The PDK used here is ASAP7 with modified .lib files: the timing, capacitance and power values were changed, while the .lef, .gds and wire RC files are unchanged. All results below are for the modified .lib, and differ from what the original PDK gives.

**config.mk**
```make
export PLATFORM = asap7
export DESIGN_NAME = instruction_fetch_unit
export DESIGN_NICKNAME = d
export VERILOG_FILES = /design/src/rtl/instruction_fetch_unit_pkg.sv /design/src/rtl/instruction_fetch_unit_pc_register.sv /design/src/rtl/instruction_fetch_unit.sv
export SDC_FILE = /design/constraint.sdc
export NUM_CORES = 1
export LEC_CHECK = 0
export BC_NLDM_LIB_FILES = /design/modified/asap7sc7p5t_AO_RVT_FF_nldm_211120.lib /design/modified/asap7sc7p5t_INVBUF_RVT_FF_nldm_220122.lib /design/modified/asap7sc7p5t_OA_RVT_FF_nldm_211120.lib /design/modified/asap7sc7p5t_SIMPLE_RVT_FF_nldm_211120.lib /design/modified/asap7sc7p5t_SEQ_RVT_FF_nldm_220123.lib
export BUFFER_PORTS_ARGS = -buffer_cell BUFx3_ASAP7_75t_R
export CAP_MARGIN = 20
export CORE_MARGIN = 3
export CORE_UTILIZATION = 40
export CORNER = BC
export CTS_CLUSTER_SIZE = 40
export DETAILED_ROUTE_END_ITERATION = 10
export PLACE_DENSITY = 0.64
export REMOVE_ABC_BUFFERS = 1
export SYNTH_ARGS = -nofsm -noshare
export SYNTH_HDL_FRONTEND = slang
export SYNTH_HIERARCHICAL = 1
export SYNTH_MINIMUM_KEEP_SIZE = 0
export SYNTH_SLANG_ARGS = --single-unit
export TNS_END_PERCENT = 1
```
**constraint.sdc**
```tcl
# times in ps, capacitances in fF
create_clock -name clk -period 365 [get_ports clk]
set_clock_uncertainty 10 [all_clocks]
set_input_delay 54.75 -clock clk [delete_from_list [all_inputs] [get_ports clk]]
set_output_delay 54.75 -clock clk [all_outputs]
set_load 10 [all_outputs]
```
**src/rtl/instruction_fetch_unit_pkg.sv**
```systemverilog
// Shared pipeline definitions for the fetch stage and its IF/ID consumer.
package instruction_fetch_unit_pkg;

    localparam int ADDR_WIDTH  = 8;
    localparam int INSTR_WIDTH = 32;
    localparam int PC_STEP     = 4;

    localparam logic [INSTR_WIDTH-1:0] NOP_INSTR = 32'h0000_0000;

    // IF/ID pipeline register contents, also consumed by the decode stage.
    typedef struct packed {
        logic [INSTR_WIDTH-1:0] instr;
        logic [ADDR_WIDTH-1:0]  pc_plus4;
        logic                   valid;
    } ifid_t;

    // Force a byte address onto a word boundary.
    function automatic logic [ADDR_WIDTH-1:0] word_align(input logic [ADDR_WIDTH-1:0] addr);
        return addr & ~ADDR_WIDTH'(PC_STEP - 1);
    endfunction

endpackage

```
**src/rtl/instruction_fetch_unit_pc_register.sv**
```systemverilog
// Program counter with reset/branch/stall/increment priority selection.
module pc_register
    import instruction_fetch_unit_pkg::*;
#(
    parameter logic [ADDR_WIDTH-1:0] RESET_PC = '0
) (
    input  logic                  clk,
    input  logic                  reset,
    input  logic                  stall_i,
    input  logic                  branch_taken_i,
    input  logic [ADDR_WIDTH-1:0] branch_target_i,
    output logic [ADDR_WIDTH-1:0] pc_o,
    output logic [ADDR_WIDTH-1:0] pc_plus4_o
);

    logic [ADDR_WIDTH-1:0] pc_q;
    logic [ADDR_WIDTH-1:0] pc_d;
    logic [ADDR_WIDTH-1:0] pc_inc;

    // Sequential increment wraps naturally at the top of the address space.
    assign pc_inc = pc_q + ADDR_WIDTH'(PC_STEP);

    // Next PC: a redirect beats a stall, otherwise hold or step forward.
    always_comb begin
        pc_d = pc_inc;
        if (branch_taken_i) begin
            pc_d = word_align(branch_target_i);
        end else if (stall_i) begin
            pc_d = pc_q;
        end
    end

    // PC register, reset dominates everything.
    always_ff @(posedge clk) begin
        if (reset) begin
            pc_q <= RESET_PC;
        end else begin
            pc_q <= pc_d;
        end
    end

    assign pc_o       = pc_q;
    assign pc_plus4_o = pc_inc;

endmodule

```
**src/rtl/instruction_fetch_unit.sv**
```systemverilog
// Fetch stage: owns the PC, addresses instruction memory and fills IF/ID.
module instruction_fetch_unit
    import instruction_fetch_unit_pkg::*;
#(
    parameter logic [ADDR_WIDTH-1:0] RESET_PC  = 8'h00,
    parameter int                    CNT_WIDTH = 16
) (
    input  logic                   clk,
    input  logic                   reset,
    input  logic                   stall,
    input  logic                   flush,
    input  logic                   branch_taken,
    input  logic [ADDR_WIDTH-1:0]  branch_target,
    output logic [ADDR_WIDTH-1:0]  imem_address,
    input  logic [INSTR_WIDTH-1:0] imem_instruction,
    output logic [ADDR_WIDTH-1:0]  pc,
    output logic [INSTR_WIDTH-1:0] ifid_instruction,
    output logic [ADDR_WIDTH-1:0]  ifid_pc_plus4,
    output logic                   ifid_valid,
    output logic [CNT_WIDTH-1:0]   fetch_count
);

    logic [ADDR_WIDTH-1:0] pc_plus4;
    ifid_t                 ifid_q;
    logic [CNT_WIDTH-1:0]  count_q;

    pc_register #(
        .RESET_PC (RESET_PC)
    ) u_pc_register (
        .clk             (clk),
        .reset           (reset),
        .stall_i         (stall),
        .branch_taken_i  (branch_taken),
        .branch_target_i (branch_target),
        .pc_o            (pc),
        .pc_plus4_o      (pc_plus4)
    );

    // Memory is zero-latency, so the current PC addresses it directly.
    assign imem_address = pc;

    // IF/ID register: redirect or flush inserts a bubble, stall freezes it.
    always_ff @(posedge clk) begin
        if (reset) begin
            ifid_q <= '{instr: NOP_INSTR, pc_plus4: '0, valid: 1'b0};
        end else if (branch_taken || flush) begin
            ifid_q <= '{instr: NOP_INSTR, pc_plus4: '0, valid: 1'b0};
        end else if (!stall) begin
            ifid_q <= '{instr: imem_instruction, pc_plus4: pc_plus4, valid: 1'b1};
        end
    end

    // Saturating count of instructions actually accepted into IF/ID.
    always_ff @(posedge clk) begin
        if (reset) begin
            count_q <= '0;
        end else if (!branch_taken && !flush && !stall && (count_q != '1)) begin
            count_q <= count_q + CNT_WIDTH'(1);
        end
    end

    assign ifid_instruction = ifid_q.instr;
    assign ifid_pc_plus4    = ifid_q.pc_plus4;
    assign ifid_valid       = ifid_q.valid;
    assign fetch_count      = count_q;

endmodule

```
**asap7_excerpts/config.mk**
```make
# Excerpt of asap7/config.mk
# The design's config.mk overrides what is set with ?=.
export DONT_USE_CELLS          = *x1p*_ASAP7* *xp*_ASAP7*
export DONT_USE_CELLS          += SDF* ICG*
export MIN_ROUTING_LAYER       ?= M2
export MIN_CLK_ROUTING_LAYER   ?= M4
export MAX_ROUTING_LAYER       ?= M7
```
**asap7_excerpts/tech.lef**
```lef
# Excerpt of asap7/lef/asap7_tech_1x_201209.lef
LAYER M2
  TYPE ROUTING ;
  DIRECTION HORIZONTAL ;
  WIDTH 0.018 ;
  PITCH 0.045 0.036 ;
END M2
LAYER M3
  TYPE ROUTING ;
  DIRECTION VERTICAL ;
  PITCH 0.036 ;
  WIDTH 0.018 ;
END M3
LAYER M4
  TYPE ROUTING ;
  DIRECTION HORIZONTAL ;
  PITCH 0.048 ;
  WIDTH 0.024 ;
END M4
LAYER M5
  TYPE ROUTING ;
  DIRECTION VERTICAL ;
  PITCH 0.048 ;
  WIDTH 0.024 ;
END M5
LAYER M6
  TYPE ROUTING ;
  DIRECTION HORIZONTAL ;
  PITCH 0.064 ;
  WIDTH 0.032 ;
END M6
LAYER M7
  TYPE ROUTING ;
  DIRECTION VERTICAL ;
  PITCH 0.064 ;
  WIDTH 0.032 ;
  TYPE ROUTING ;
  DIRECTION VERTICAL ;
END M7
# Excerpt of asap7/lef/asap7sc7p5t_28_R_1x_220121a.lef
SITE asap7sc7p5t
  CLASS CORE ;
  SIZE 0.054 BY 0.270 ;
END asap7sc7p5t
```
**asap7_excerpts/setRC.tcl**
```tcl
# Excerpt of asap7/setRC.tcl
# Resistance in kohm and capacitance in fF, per um of wire. Final timing uses extracted values instead.
set_layer_rc -layer M2 -resistance 4.62311E-02 -capacitance 1.84542E-01
set_layer_rc -layer M3 -resistance 3.63251E-02 -capacitance 1.53955E-01
set_layer_rc -layer M4 -resistance 2.03083E-02 -capacitance 1.89434E-01
set_layer_rc -layer M5 -resistance 1.93005E-02 -capacitance 1.71593E-01
set_layer_rc -layer M6 -resistance 1.18619E-02 -capacitance 1.76146E-01
set_layer_rc -layer M7 -resistance 1.25311E-02 -capacitance 1.47030E-01
set_wire_rc -signal -resistance 3.23151E-02 -capacitance 1.73323E-01
set_wire_rc -clock -resistance 5.13971E-02 -capacitance 1.44549E-01
```
**asap7_excerpts/modified/cells.lib**
```liberty
/* modified .lib: these are not the original PDK's values */
/* An excerpt, not the whole library; the values are the modified ones that the flow read. Cells:
   for some kinds of gate, the type with the most instances after synthesis (run 1). Some cells of
   the worst setup path after layout (run 1) are included. Some of that path's arcs have their delay
   table, with only the index points near the path's slews and loads. Of an arc's conditions, only
   those that set its delay on the path are kept. The other tables are samples, cut to their first
   index points. All files have the units and conditions of the first. Everything else is left out.
   */
/* /design/modified/asap7sc7p5t_AO_RVT_FF_nldm_211120.lib (modified) */
library (asap7sc7p5t_AO_RVT_FF_nldm_211120) {
  delay_model : table_lookup;
  capacitive_load_unit (1,ff);
  leakage_power_unit : "1pW";
  time_unit : "1ps";
  voltage_unit : "1V";
  input_threshold_pct_fall : 50;
  input_threshold_pct_rise : 50;
  nom_voltage : 0.77;
  output_threshold_pct_fall : 50;
  output_threshold_pct_rise : 50;
  slew_lower_threshold_pct_fall : 10;
  slew_lower_threshold_pct_rise : 10;
  slew_upper_threshold_pct_fall : 90;
  slew_upper_threshold_pct_rise : 90;
  lu_table_template (delay_template_7x7_x1) {
    variable_1 : input_net_transition;
    variable_2 : total_output_net_capacitance;
  }
  cell (AO21x1_ASAP7_75t_R) {
    area : 0.08748;
    leakage_power () {
      value : 68.8927;
    }
    pin (Y) {
      direction : output;
      function : "(A1 * A2) + (B)";
    }
    pin (A1) {
      direction : input;
      capacitance : 0.551807;
    }
    pin (A2) {
      direction : input;
      capacitance : 0.564414;
    }
    pin (B) {
      direction : input;
      capacitance : 0.564672;
    }
  }
  cell (AO21x2_ASAP7_75t_R) {
    area : 0.10206;
    pin (Y) {
      direction : output;
      function : "(A1 * A2) + (B)";
      timing () {
        related_pin : "B";
        timing_sense : positive_unate;
        timing_type : combinational;
        when : "(!A1 * A2)";
        cell_fall (delay_template_7x7_x1) {
          index_1 ("5, 10");
          index_2 ("5.76, 11.52, 23.04");
          values ( \
            "29.2536, 37.7889, 53.8449", \
            "30.5896, 39.138, 55.1874" \
          );
        }
      }
    }
    pin (A1) {
      direction : input;
      capacitance : 0.551475;
    }
    pin (A2) {
      direction : input;
      capacitance : 0.565647;
    }
    pin (B) {
      direction : input;
      capacitance : 0.565872;
    }
  }
}
/* /design/modified/asap7sc7p5t_INVBUF_RVT_FF_nldm_220122.lib (modified) */
library (asap7sc7p5t_INVBUF_RVT_FF_nldm_211120) {
  lu_table_template (delay_template_7x7_x1) {
    variable_1 : input_net_transition;
    variable_2 : total_output_net_capacitance;
  }
  cell (BUFx2_ASAP7_75t_R) {
    area : 0.0729;
    leakage_power () {
      value : 99.1556;
    }
    pin (Y) {
      direction : output;
      function : "A";
    }
    pin (A) {
      direction : input;
      capacitance : 0.427011;
    }
  }
  cell (BUFx3_ASAP7_75t_R) {
    area : 0.08748;
    pin (Y) {
      direction : output;
      function : "A";
      timing () {
        related_pin : "A";
        timing_sense : positive_unate;
        timing_type : combinational;
        cell_fall (delay_template_7x7_x1) {
          index_1 ("5, 10");
          index_2 ("23.04, 46.08");
          values ( \
            "21.8707, 34.7564", \
            "23.0399, 35.9315" \
          );
        }
      }
    }
    pin (A) {
      direction : input;
      capacitance : 0.5132;
    }
  }
  cell (INVx1_ASAP7_75t_R) {
    area : 0.04374;
    leakage_power () {
      value : 21.8529;
    }
    pin (Y) {
      direction : output;
      function : "!A";
      timing () {
        related_pin : "A";
        timing_sense : negative_unate;
        timing_type : combinational;
        cell_rise (delay_template_7x7_x1) {
          index_1 ("5, 10");
          index_2 ("0.72, 1.44");
          values ( \
            "5.19954, 7.1766", \
            "6.6792, 8.86013" \
          );
        }
      }
    }
    pin (A) {
      direction : input;
      capacitance : 0.608507;
    }
  }
}
/* /design/modified/asap7sc7p5t_OA_RVT_FF_nldm_211120.lib (modified) */
library (asap7sc7p5t_OA_RVT_FF_nldm_211120) {
  lu_table_template (delay_template_7x7_x1) {
    variable_1 : input_net_transition;
    variable_2 : total_output_net_capacitance;
  }
  power_lut_template (power_template_7x7_x1) {
    variable_1 : input_transition_time;
    variable_2 : total_output_net_capacitance;
  }
  cell (OA211x2_ASAP7_75t_R) {
    area : 0.11664;
    leakage_power () {
      value : 138.436;
    }
    pin (Y) {
      direction : output;
      function : "(A1 * B * C) + (A2 * B * C)";
      timing () {
        related_pin : "B";
        timing_sense : positive_unate;
        timing_type : combinational;
        when : "(A1 * A2 * C)";
        cell_fall (delay_template_7x7_x1) {
          index_1 ("5, 10");
          index_2 ("1.44, 2.88");
          values ( \
            "21.4796, 23.8978", \
            "22.8098, 25.2253" \
          );
        }
      }
      internal_power () {
        related_pin : "C";
        when : "(!A1 * A2 * B)";
        rise_power (power_template_7x7_x1) {
          index_1 ("5, 10, 20");
          index_2 ("1.44, 2.88");
          values ( \
            "0.28057, 0.287905", \
            "0.277968, 0.285055", \
            "0.274739, 0.280726" \
          );
        }
      }
    }
    pin (A1) {
      direction : input;
      capacitance : 0.541166;
    }
    pin (A2) {
      direction : input;
      capacitance : 0.570419;
    }
    pin (B) {
      direction : input;
      capacitance : 0.437017;
    }
    pin (C) {
      direction : input;
      capacitance : 0.447261;
    }
  }
}
/* /design/modified/asap7sc7p5t_SIMPLE_RVT_FF_nldm_211120.lib (modified) */
library (asap7sc7p5t_SIMPLE_RVT_FF_nldm_250407) {
  lu_table_template (delay_template_7x7) {
    variable_1 : input_net_transition;
    variable_2 : total_output_net_capacitance;
  }
  power_lut_template (power_template_7x7) {
    variable_1 : input_transition_time;
    variable_2 : total_output_net_capacitance;
  }
  cell (AND2x2_ASAP7_75t_R) {
    area : 0.08748;
    cell_leakage_power : 75.8533;
    leakage_power () {
      value : 75.8533;
    }
    pin (Y) {
      direction : output;
      function : "(A * B)";
      timing () {
        related_pin : "A";
        timing_sense : positive_unate;
        timing_type : combinational;
        cell_rise (delay_template_7x7) {
          index_1 ("5, 10");
          index_2 ("1.44, 2.88, 5.76");
          values ( \
            "15.5394, 18.2002, 22.7901", \
            "16.5766, 19.2349, 23.8187" \
          );
        }
      }
    }
    pin (A) {
      direction : input;
      capacitance : 0.458077;
    }
    pin (B) {
      direction : input;
      capacitance : 0.467379;
    }
  }
  cell (NAND2x1_ASAP7_75t_R) {
    area : 0.08748;
    cell_leakage_power : 48.9253;
    leakage_power () {
      value : 48.9253;
    }
    pin (Y) {
      direction : output;
      function : "(!A) + (!B)";
      timing () {
        related_pin : "A";
        timing_sense : negative_unate;
        timing_type : combinational;
        cell_rise (delay_template_7x7) {
          index_1 ("5, 10");
          index_2 ("0.72, 1.44");
          values ( \
            "7.21209, 9.0742", \
            "8.7364, 10.6096" \
          );
        }
      }
    }
    pin (A) {
      direction : input;
      capacitance : 0.863184;
    }
    pin (B) {
      direction : input;
      capacitance : 0.86444;
    }
  }
  cell (NOR2x1_ASAP7_75t_R) {
    area : 0.08748;
    cell_leakage_power : 33.0285;
    leakage_power () {
      value : 33.0285;
    }
    pin (Y) {
      direction : output;
      function : "(!A * !B)";
      timing () {
        related_pin : "A";
        timing_sense : negative_unate;
        timing_type : combinational;
        cell_rise (delay_template_7x7) {
          index_1 ("5, 10, 20");
          index_2 ("0.72, 1.44");
          values ( \
            "6.58985, 8.42458", \
            "7.77353, 9.66682", \
            "9.29849, 11.5558" \
          );
        }
      }
    }
    pin (A) {
      direction : input;
      capacitance : 0.926024;
    }
    pin (B) {
      direction : input;
      capacitance : 0.938561;
    }
  }
  cell (OR2x2_ASAP7_75t_R) {
    area : 0.08748;
    cell_leakage_power : 91.8471;
    leakage_power () {
      value : 91.8471;
    }
    pin (Y) {
      direction : output;
      function : "(A) + (B)";
      internal_power () {
        related_pin : "B";
        rise_power (power_template_7x7) {
          index_1 ("5, 10, 20");
          index_2 ("1.44, 2.88");
          values ( \
            "0.527128, 0.553007", \
            "0.511973, 0.536534", \
            "0.492376, 0.508879" \
          );
        }
      }
    }
    pin (A) {
      direction : input;
      capacitance : 0.413366;
    }
    pin (B) {
      direction : input;
      capacitance : 0.41187;
    }
  }
  cell (OR3x1_ASAP7_75t_R) {
    area : 0.08748;
    pin (Y) {
      direction : output;
      function : "(A) + (B) + (C)";
      timing () {
        related_pin : "C";
        timing_sense : positive_unate;
        timing_type : combinational;
        cell_fall (delay_template_7x7) {
          index_1 ("10, 20, 40, 80");
          index_2 ("0.72, 1.44, 2.88, 5.76");
          values ( \
            "15.2681, 17.167, 20.318, 25.784", \
            "16.528, 18.4182, 21.5708, 27.0415", \
            "18.4159, 20.3684, 23.612, 29.1601", \
            "21.3629, 23.3953, 26.7344, 32.4024" \
          );
        }
      }
    }
    pin (A) {
      direction : input;
      capacitance : 0.47066;
    }
    pin (B) {
      direction : input;
      capacitance : 0.441495;
    }
    pin (C) {
      direction : input;
      capacitance : 0.465313;
    }
  }
  cell (TIELOx1_ASAP7_75t_R) {
    area : 0.04374;
    cell_leakage_power : 1.80223;
    leakage_power () {
      value : 1.80223;
    }
    pin (L) {
      direction : output;
      function : "0";
    }
  }
  cell (XNOR2x2_ASAP7_75t_R) {
    area : 0.16038;
    cell_leakage_power : 188.325;
    leakage_power () {
      value : 188.325;
    }
    pin (Y) {
      direction : output;
      function : "(A * B) + (!A * !B)";
      timing () {
        related_pin : "A";
        timing_sense : non_unate;
        timing_type : combinational;
        cell_rise (delay_template_7x7) {
          index_1 ("5, 10, 20");
          index_2 ("1.44, 2.88, 5.76");
          values ( \
            "21.15, 23.4628, 27.615", \
            "22.3285, 24.6468, 28.7948", \
            "24.3912, 26.7065, 30.8652" \
          );
        }
      }
    }
    pin (A) {
      direction : input;
      capacitance : 0.85497;
    }
    pin (B) {
      direction : input;
      capacitance : 0.801329;
    }
  }
}
/* /design/modified/asap7sc7p5t_SEQ_RVT_FF_nldm_220123.lib (modified) */
library (asap7sc7p5t_SEQ_RVT_FF_nldm_220123) {
  lu_table_template (delay_template_7x7) {
    variable_1 : input_net_transition;
    variable_2 : total_output_net_capacitance;
  }
  power_lut_template (passive_power_template_7x1) {
    variable_1 : input_transition_time;
  }
  cell (DFFHQNx1_ASAP7_75t_R) {
    area : 0.2916;
    leakage_power () {
      value : 94.9397;
    }
    pin (QN) {
      direction : output;
      function : "IQN";
      timing () {
        related_pin : "CLK";
        timing_sense : non_unate;
        timing_type : rising_edge;
        cell_rise (delay_template_7x7) {
          index_1 ("5, 10");
          index_2 ("0.72, 1.44");
          values ( \
            "29.0292, 31.8941", \
            "30.3819, 33.2126" \
          );
        }
      }
    }
    pin (CLK) {
      direction : input;
      capacitance : 0.391508;
      internal_power () {
        when : "(!D * !QN)";
        fall_power (passive_power_template_7x1) {
          index_1 ("5, 10");
          values ( \
            "1.10951, 1.10055" \
          );
        }
      }
    }
    pin (D) {
      direction : input;
      capacitance : 0.466012;
    }
    ff (IQN,IQNN) {
      clocked_on : "CLK";
      next_state : "!D";
    }
  }
}
```
Results with the modified .lib:
### After elaboration in Yosys (flattened, before gate mapping)

Index checks and enable logic that the tools add are counted.

| storage, ports and cells | value |
|---|---|
| register bits | 65 |
| output and inout port bits | 73 |
| input bits | 45 |
| logic and storage cells | 21 |

| operators by class | value |
|---|---|
| add/sub/neg operators | 2 |
| mux-type cells | 2 |
| reductions and logical operators | 9 |
| eq/ne operators | 2 |

Operators by type and width:

| kind | count |
|---|---|
| $add A16 B1 Y16 const B | 1 |
| $mux W8 | 2 |
| $ne A16 B16 Y1 const B | 1 |
| $add A8 B3 Y8 const B | 1 |
| $reduce_or A2 Y1 | 2 |
| $logic_and A1 B1 Y1 | 3 |
| $logic_not A1 Y1 | 3 |
| $ne A2 B1 Y1 const B | 1 |
| $logic_or A1 B1 Y1 | 1 |

### Longest topological paths before layout

Gate-level depths: netlist (run 1).

| depth | value |
|---|---|
| depth after elaboration | 4 |
| depth in mapped cells | 6 |
| gate-level depth less buffers | 5 |

### By module

The synthesis (run 1) kept the hierarchy.

By module, submodules not included:

| module | instances | cells each | sequential area each (um^2) | area an instance (um^2) |
|---|---|---|---|---|
| instruction_fetch_unit | 1 | 273 | 16.621 | 35.123 |
| pc_register | 1 | 60 | 1.750 | 6.984 |

### Worst setup path before layout (run 1)

OpenSTA, ideal clock, no wires.

| path | value |
|---|---|
| path type | flip-flop to flip-flop |
| start point | register count_q[12], in the netlist fetch_count[12] |
| end point | register count_q[8], in the netlist fetch_count[8] |
| path buffers | 0 |
| path slack | 179.0 ps |
| required time | 342.1 ps |
| clock period less this slack | 186.0 ps |
| cell stages (with the launch flop) | 6 |
| library setup time | 12.9 ps |
| arrival time | 163.1 ps |
| path through | DFFHQNx1 INVx1 AND3x4 AO21x2 XNOR2x1 AND2x2 |

| between the ends | value |
|---|---|
| cells in the longest elaborated chain, start to end | 2 |

RTL lines:

| what | RTL line | text |
|---|---|---|
| start: declaration | instruction_fetch_unit.sv:25 | `logic [CNT_WIDTH-1:0] count_q;` |
| start signal: assignment | instruction_fetch_unit.sv:58 | `count_q <= count_q + CNT_WIDTH'(1);` |
| $ne A16 B16 Y1 | instruction_fetch_unit.sv:57 | `end else if (!branch_taken && !flush && !stall && (count_q != '1)) begin` |
| $logic_and A1 B1 Y1 | instruction_fetch_unit.sv:57 |  |

No other way between the ends.
A chain may end at the register's enable or synchronous reset.

### Final worst setup path (run 1)

| path | value |
|---|---|
| start point | input port stall |
| end point | register count_q[12], in the netlist fetch_count[12] |

| between the ends | value |
|---|---|
| cells in the longest elaborated chain, start to end | 3 |

RTL lines:

| what | RTL line | text |
|---|---|---|
| start: declaration | instruction_fetch_unit.sv:10 | `input logic stall,` |
| $logic_not A1 Y1 | instruction_fetch_unit.sv:57 |  |
| $logic_and A1 B1 Y1 (2 in series) | instruction_fetch_unit.sv:57 |  |

No other way between the ends.

### The excerpt's cells in the synthesized netlist (run 1)

Cells by type:

| library cell | count | area (um^2) |
|---|---|---|
| INVx1 | 65 | 2.843 |
| DFFHQNx1 | 63 | 18.371 |
| OA211x2 | 43 | 5.016 |
| OR2x2 | 42 | 3.674 |
| BUFx2 | 26 | 1.895 |
| XNOR2x2 | 10 | 1.604 |
| OR3x1 | 10 | 0.875 |
| AND2x2 | 7 | 0.612 |
| NAND2x1 | 7 | 0.612 |
| NOR2x1 | 7 | 0.612 |
| AO21x1 | 5 | 0.437 |
| AO21x2 | 2 | 0.204 |
| BUFx3 | 1 | 0.087 |
| TIELOx1 | 1 | 0.044 |
| types not in the excerpt (17) | 44 | 5.220 |
| all cells | 333 | 42.107 |

### Worst setup path after layout (run 1), arc by arc

Loads are pin plus wire capacitance. Wire resistance can move a delay away from a plain table lookup.

| start of the path | value |
|---|---|
| path type | input port to flip-flop |
| arrival at the input port | 54.8 ps |

Arcs:

| library cell | timing arc | edges | input wire delay (ps) | input transition (ps) | fanout | load (fF) | arc delay (ps) | arrival at the output (ps) |
|---|---|---|---|---|---|---|---|---|
| BUFx3 | A -> Y | fall -> fall | 0.1 | 0.2 | 49 | 29.34 | 20.7 | 75.5 |
| OR3x4 | A -> Y | fall -> fall | 5.8 | 44.8 | 7 | 4.54 | 33.6 | 114.8 |
| OR3x1 | C -> Y | fall -> fall | 0.7 | 12.9 | 1 | 0.63 | 15.4 | 130.9 |
| AO21x2 | B -> Y | fall -> fall | 0.0 | 6.1 | 7 | 6.42 | 30.1 | 161.1 |
| OR3x1 | C -> Y | fall -> fall | 0.4 | 25.0 | 2 | 1.53 | 19.1 | 180.6 |
| OA211x2 | B -> Y | fall -> fall | 0.1 | 9.5 | 1 | 0.51 | 21.1 | 201.7 |

| end of the path | value |
|---|---|
| arrival time | 201.8 ps |
| required time | 380.6 ps |
| path slack | 178.8 ps |

Results with the modified .lib:
==> results.json, run 1 <==
{
  "diodes": 0,
  "layout_min_cycle_time_ps": 186,
  "slew_headroom_pct": 50.1,
  "yosysTopAreaCell": "DFFHQNx1",
  "cts_tree": "built",
  "cts_buffer_depth": 2,
  "synth.most_common_cell": "INVx1",
  "drv_cap": 0,
  "fmax_ghz": 5.37,
  "status": "finished clean",
  "ys_top_cells_by_count": "INVx1 (65), DFFHQNx1 (63), OA211x2 (43), OR2x2 (42), BUFx2 (26)",
  "min_path_type": "flop to flop",
  "total_power_uw": 650,
  "worst_pin_slew_ps": 160,
  "arrival_ps": 202,
  "grt_pass1_wl_mm": 1.58,
  "setup_ws_ps": 179,
  "grt_pass1_vias": 2821,
  "hold_path_depth": 1,
  "period_share_pct": 51.0,
  "cp_data_required_time_ps": 381,
  "synth_cell_types": 31,
  "grt_max_degree": 50,
  "routed-wl-m3_um": 386,
  "multi_input_area_sq_um": 18.3,
  "ys.flop_type": "DFFHQNx1",
  "root_buffer": "BUFx2",
  "wirelength_mm": 1.06,
  "rows": 37,
  "gp_congestion": 0.507,
  "cp-end-kind": "flop",
  "grt_overflow": 0,
  "core_area_sq_um": 102,
  "hold_start": "fetch_count[11]",
  "post-route-util_pct": 51.8,
  "register_area_sq_um": 18.4,
  "final_layout_size_suffix_gt1_share_pct": 56.3,
  "dr.pass1.iters": 4,
  "holdPathEnd": "fetch_count[11]",
  "cts_hold_buf": 0,
  "p_leak_nw": 34.5,
  "power_density_nw_per_um2": 12300,
  "m2Wirelength_um": 405,
  "fillCellCount": 567,
  "cts_setup_buffers": 0,
  "syn_inst": 333,
  "rr_worst_depth": 5,
  "yosysTopAreaCellShare_pct": 43.6,
  "wl_m4_um": 170,
  "drt_iter0_drc": 122,
  "ys_ff_latch": 63,
  "worstSetupPathType": "input port to flop",
  "clkTransAtPathRegs_ps": 14,
  "grt_usage_pct": 4.78,
  "critPathMaxFanout": 49,
  "rsz0062_at_grt": "false",
  "cts.sinks": 63,
  "route.detailed.drc": 0,
  "areaGrowthSynthToFinish_pct": 25.4,
  "reg2reg_from": "fetch_count[1]",
  "synth_warnings": 33,
  "drt-wirelength-per-cell_um": 2.09,
  "synthTopCellsByArea": "DFFHQNx1 (44%), OA211x2 (12%), OR2x2 (8.7%), INVx1 (6.8%), BUFx2 (4.5%)",
  "dieWidth_um": 16.3,
  "r2r-end": "fetch_count[8]",
  "synth_area_sq_um": 42.1,
  "cts_buffers": 9,
  "finalHoldViolCount": 0,
  "setup_tns_ps": 0,
  "top_layer_used": "M5",
  "hold_ws_ps": 24.9,
  "cts_resized": 0,
  "dieArea_sq_um": 264,
  "syn_avg_cell_area_sq_um": 0.126,
  "synthArstFlopShare_pct": 0,
  "ant_nets": 0,
  "rrSetupSlack_ps": 194,
  "drv_slew": 0,
  "htree_levels": 3,
  "peakVddDrop_uv": 4220,
  "pre_cts_slack_ps": 146,
  "die_y_um": 16.3,
  "avgViaCountPerCell": 6.01,
  "dpl.hpwl_um": 817,
  "clock_latency_ps": 28,
  "io_buffer_count": 111,
  "fin_nets": 473,
  "ios": 118,
  "setup_violations": 0,
  "vias": 3039,
  "yosysSeqAreaShare_pct": 43.6,
  "startpoint_type": "input port",
  "initial_core_util_pct": 41.3
}
==> final cells by class <==
cell class | count | share of cell area [%]
Clock inverter | 4 | 0.497
Clock buffer | 11 | 1.60
Timing Repair Buffer | 112 | 18.6
Tap cell | 74 | 4.09
Inverter | 66 | 5.49
Sequential cell | 63 | 34.8
Multi-Input combinational cell | 172 | 34.6
Tie cell | 4 | 0.331
==> logic make-up after synthesis <==
family                    after synthesis  share of synthesized area, %
buffers and inverters                  97                          12.8
and+or+nand+nor                        90                          19.8
AOI/OAI and AO/OA                      69                          18.6
DFF                                    63                          43.6
xor gates and xnor gates               13                          5.02
other                                   1                         0.104
==> metal layers <==
layer / global-route usage (%) / vias up
M1: - / 1236
M2: 9.97 / 1539
M3: 7.17 / 193
M4: 3.77 / 71
M5: 3.07 / 0
M6: 0 / 0
M7: 0 / -
==> registers in the layout (all words and copies together) (netlist names) <==
name,flops
u_pc_register/pc_o,6
ifid_instruction,32
ifid_valid,1
fetch_count,16
ifid_pc_plus4,8
==> per-stage QoR <==
| stage | area [sq um] | std cells |
|---|---|---|
| floorplan | 39.7 | 305 |
| global placement | 51.7 | 491 |
| detailed placement | 51.7 | 491 |
| CTS | 52.8 | 506 |
| global route | 52.8 | 506 |
| finish | 52.8 | 506 |
==> where the power goes <==
| part | total [mW] | switching (mW) | internal (mW) |
|---|---|---|---|
| clock network | 0.134 | 0.0770 | 0.0568 |
| registers | 0.411 | 0.00352 | 0.407 |
| logic | 0.106 | 0.0530 | 0.0531 |
==> how the worst max path moves through the flow <==
stage | start | endpoint | slack (ps) | depth (start not counted)
finish | stall | fetch_count[12] | 179 | 6
detailed placement | stall | fetch_count[12] | 146 | 6
CTS | stall | fetch_count[12] | 182 | 6
global placement | stall | fetch_count[12] | 146 | 6
floorplan | u_pc_register/pc_o[2] | ifid_pc_plus4[4] | 161 | 5
global route | stall | fetch_count[13] | 177 | 6
==> worst max-delay path, cell delays in order <==
cell and delay, ps:
BUFx3 21, OR3x4 34, OR3x1 15, AO21x2 30
OR3x1 19, OA211x2 21
==> cell usage in the layout (no fill, tap or decap), drive strengths merged, types with 2 or more instances in the layout <==
master,count
OR4,5
INV,70
AND2,7
OR3,11
NAND2,7
AND3,6
OR5,3
OAI21,8
DFFHQN,63
NOR2,7
AO21,7
NOR3,2
XNOR2,12
AOI21,3
OA211,43
OA21,7
BUF,123
OR2,42
TIELO,4
No activity file was read; power rests on OpenSTA's default activity.
==> inputs of run 2 (changes only) <==
--- a/config.mk
+++ b/config.mk
@@ -13,7 +13,7 @@
 export CORNER = BC
 export CTS_CLUSTER_SIZE = 40
 export DETAILED_ROUTE_END_ITERATION = 10
-export PLACE_DENSITY = 0.64
+export PLACE_DENSITY = 0.66
 export REMOVE_ABC_BUFFERS = 1
 export SYNTH_ARGS = -nofsm -noshare
 export SYNTH_HDL_FRONTEND = slang
==> constraint.sdc (replaced) <==
# times in ps, capacitances in fF
create_clock -name clk -period 150 [get_ports clk]
set_clock_uncertainty 10 [all_clocks]
set_input_delay 22.5 -clock clk [delete_from_list [all_inputs] [get_ports clk]]
set_output_delay 22.5 -clock clk [all_outputs]
set_load 10 [all_outputs]
Results with the modified .lib:
==> results.json, run 2 (same netlist as run 1, synthesis figures left out) <==
{
  "status": "complete, but fails checks",
  "violations": "setup timing",
  "route.detailed.drc": 0,
  "die_y_um": 16.3,
  "place_area_sq_um": 55.1,
  "setup_violations": 9,
  "gp_congestion": 0.513,
  "min_path_type": "input port to flop",
  "ios": 118,
  "drv_slew": 0,
  "slew_headroom_pct": 89.3,
  "final_common_cell": "BUFx3",
  "grt_pass1_wl_mm": 1.68,
  "worst_pin_slew_ps": 34.3,
  "initial_core_util_pct": 41.3,
  "p_leak_nw": 41.1,
  "arrival_ps": 171,
  "rows": 37,
  "largest_register_ffs": 32,
  "avgViaCountPerCell": 5.81,
  "htree_levels": 3,
  "root_buffer": "BUFx2",
  "rsz0062_at_grt": "true",
  "wirelength_mm": 1.10,
  "critical_path.top_delay_family": "simple AND/OR/NAND/NOR gates",
  "dieWidth_um": 16.3,
  "finalHoldViolCount": 0,
  "power_density_nw_per_um2": 28100,
  "grt_max_degree": 42,
  "startpoint_type": "flop",
  "drt-wirelength-per-cell_um": 1.99,
  "slowest_stage": "DFFHQNx1",
  "period_share_pct": 104,
  "fmax_ghz": 6.42,
  "clock_latency_ps": 29,
  "cpPeakStageDelay_ps": 32,
  "layout_min_cycle_time_ps": 156,
  "worstSetupPathType": "flop to flop",
  "cts_tree": "built",
  "design_area_sq_um": 57.1,
  "final_cell_mix": "BUFx3 (148), INVx1 (65), DFFHQNx1 (63)",
  "cts_buffer_depth": 2,
  "dr.pass1.iters": 2,
  "cp-end-kind": "flop",
  "fin_nets": 521,
  "io_buffer_count": 111,
  "grt_usage_pct": 5.04,
  "clkTransAtPathRegs_ps": 14,
  "grt_overflow": 0,
  "dieArea_sq_um": 264,
  "pre_cts_slack_ps": -12.1,
  "areaGrowthSynthToFinish_pct": 35.6,
  "core_area_sq_um": 102,
  "drv_cap": 0,
  "ant_nets": 0,
  "path_cells": "OR4x2 -> NOR3x1 -> AO21x2 -> XNOR2x2 -> AND2x2",
  "setup_ws_ps": -5.82,
  "drt_iter0_drc": 76,
  "cp_data_required_time_ps": 165,
  "grt_pass1_vias": 3071,
  "critPathMaxFanout": 7,
  "final_layout_size_suffix_gt1_share_pct": 61.0,
  "vias": 3220,
  "diodes": 0,
  "cts_buffers": 9,
  "dpl.hpwl_um": 875,
  "cts.sinks": 63,
  "peakVddDrop_uv": 10300,
  "path_buf_inv": 0
}
-- run 2: power breakdown --
group | leakage, nW | switching (mW) | total [mW] | internal [mW]
combinational | 33.9 | 0.134 | 0.278 | 0.144
clock | 0.704 | 0.188 | 0.327 | 0.138
sequential | 6.52 | 0.00693 | 0.997 | 0.990
-- run 2: cell type report --
| cell class | instances | area [sq um] |
|---|---|---|
| inverter | 66 | 2.90 |
| tie | 4 | 0.175 |
| fill | 566 | 44.9 |
| sequential | 63 | 18.4 |
| multi-input combinational | 172 | 18.3 |
| clock inverter | 4 | 0.262 |
| timing repair buffer | 160 | 14.0 |
| clock buffer | 11 | 0.846 |
| tap | 74 | 2.16 |
-- run 2: worst paths after layout --
| path | start | endpoint | slack [ps] | cells past startpoint |
|---|---|---|---|---|
| setup / recovery | fetch_count[0] | fetch_count[5] | -6 | 5 |
| setup reg to reg | fetch_count[0] | fetch_count[5] | -6 | 5 |
| hold reg to reg | fetch_count[11] | fetch_count[11] | 28 | 2 |
| hold / removal | reset | u_pc_register/pc_o[4] | 3 | 3 |
-- run 2: layer usage --
metal / wire length (um) / vias up / global-route usage, %
M6: 0 / 0 / 0
M2: 435 / 1626 / 11.1
M1: - / 1333 / -
M5: 96 / 0 / 2.77
M7: 0 / - / 0
M4: 169 / 63 / 3.77
M3: 403 / 198 / 7.58
-- run 2: worst reg2reg max path: stages (launching register included) --
cell	delay (ps)
DFFHQNx1	32
OR4x2	29
NOR3x1	18
AO21x2	24
XNOR2x2	26
AND2x2	14
-- run 2: repair_timing --
item	in CTS	in global routing
setup buffers	2	0
hold endpoints to repair	7	1
setup endpoints to repair	11	15
hold buffers	8	1
pin swaps	5	5
gates resized for setup	2	1
-- run 2: metrics by stage --
stage | utilization, % | hold WS (ps) | setup TNS (ps) | power, mW | instances
floorplan | - | 8.93 | -533 | 1.20 | 305
global placement | 54.0 | 24.4 | -59.1 | 1.30 | 528
detailed placement | 54.0 | 24.7 | -76.4 | 1.30 | 528
CTS | 55.9 | 0.341 | -35.9 | 1.61 | 553
global route | 56.0 | 0.343 | -79.2 | 1.64 | 554
finish | 56.0 | 2.89 | -31.5 | 1.60 | 554
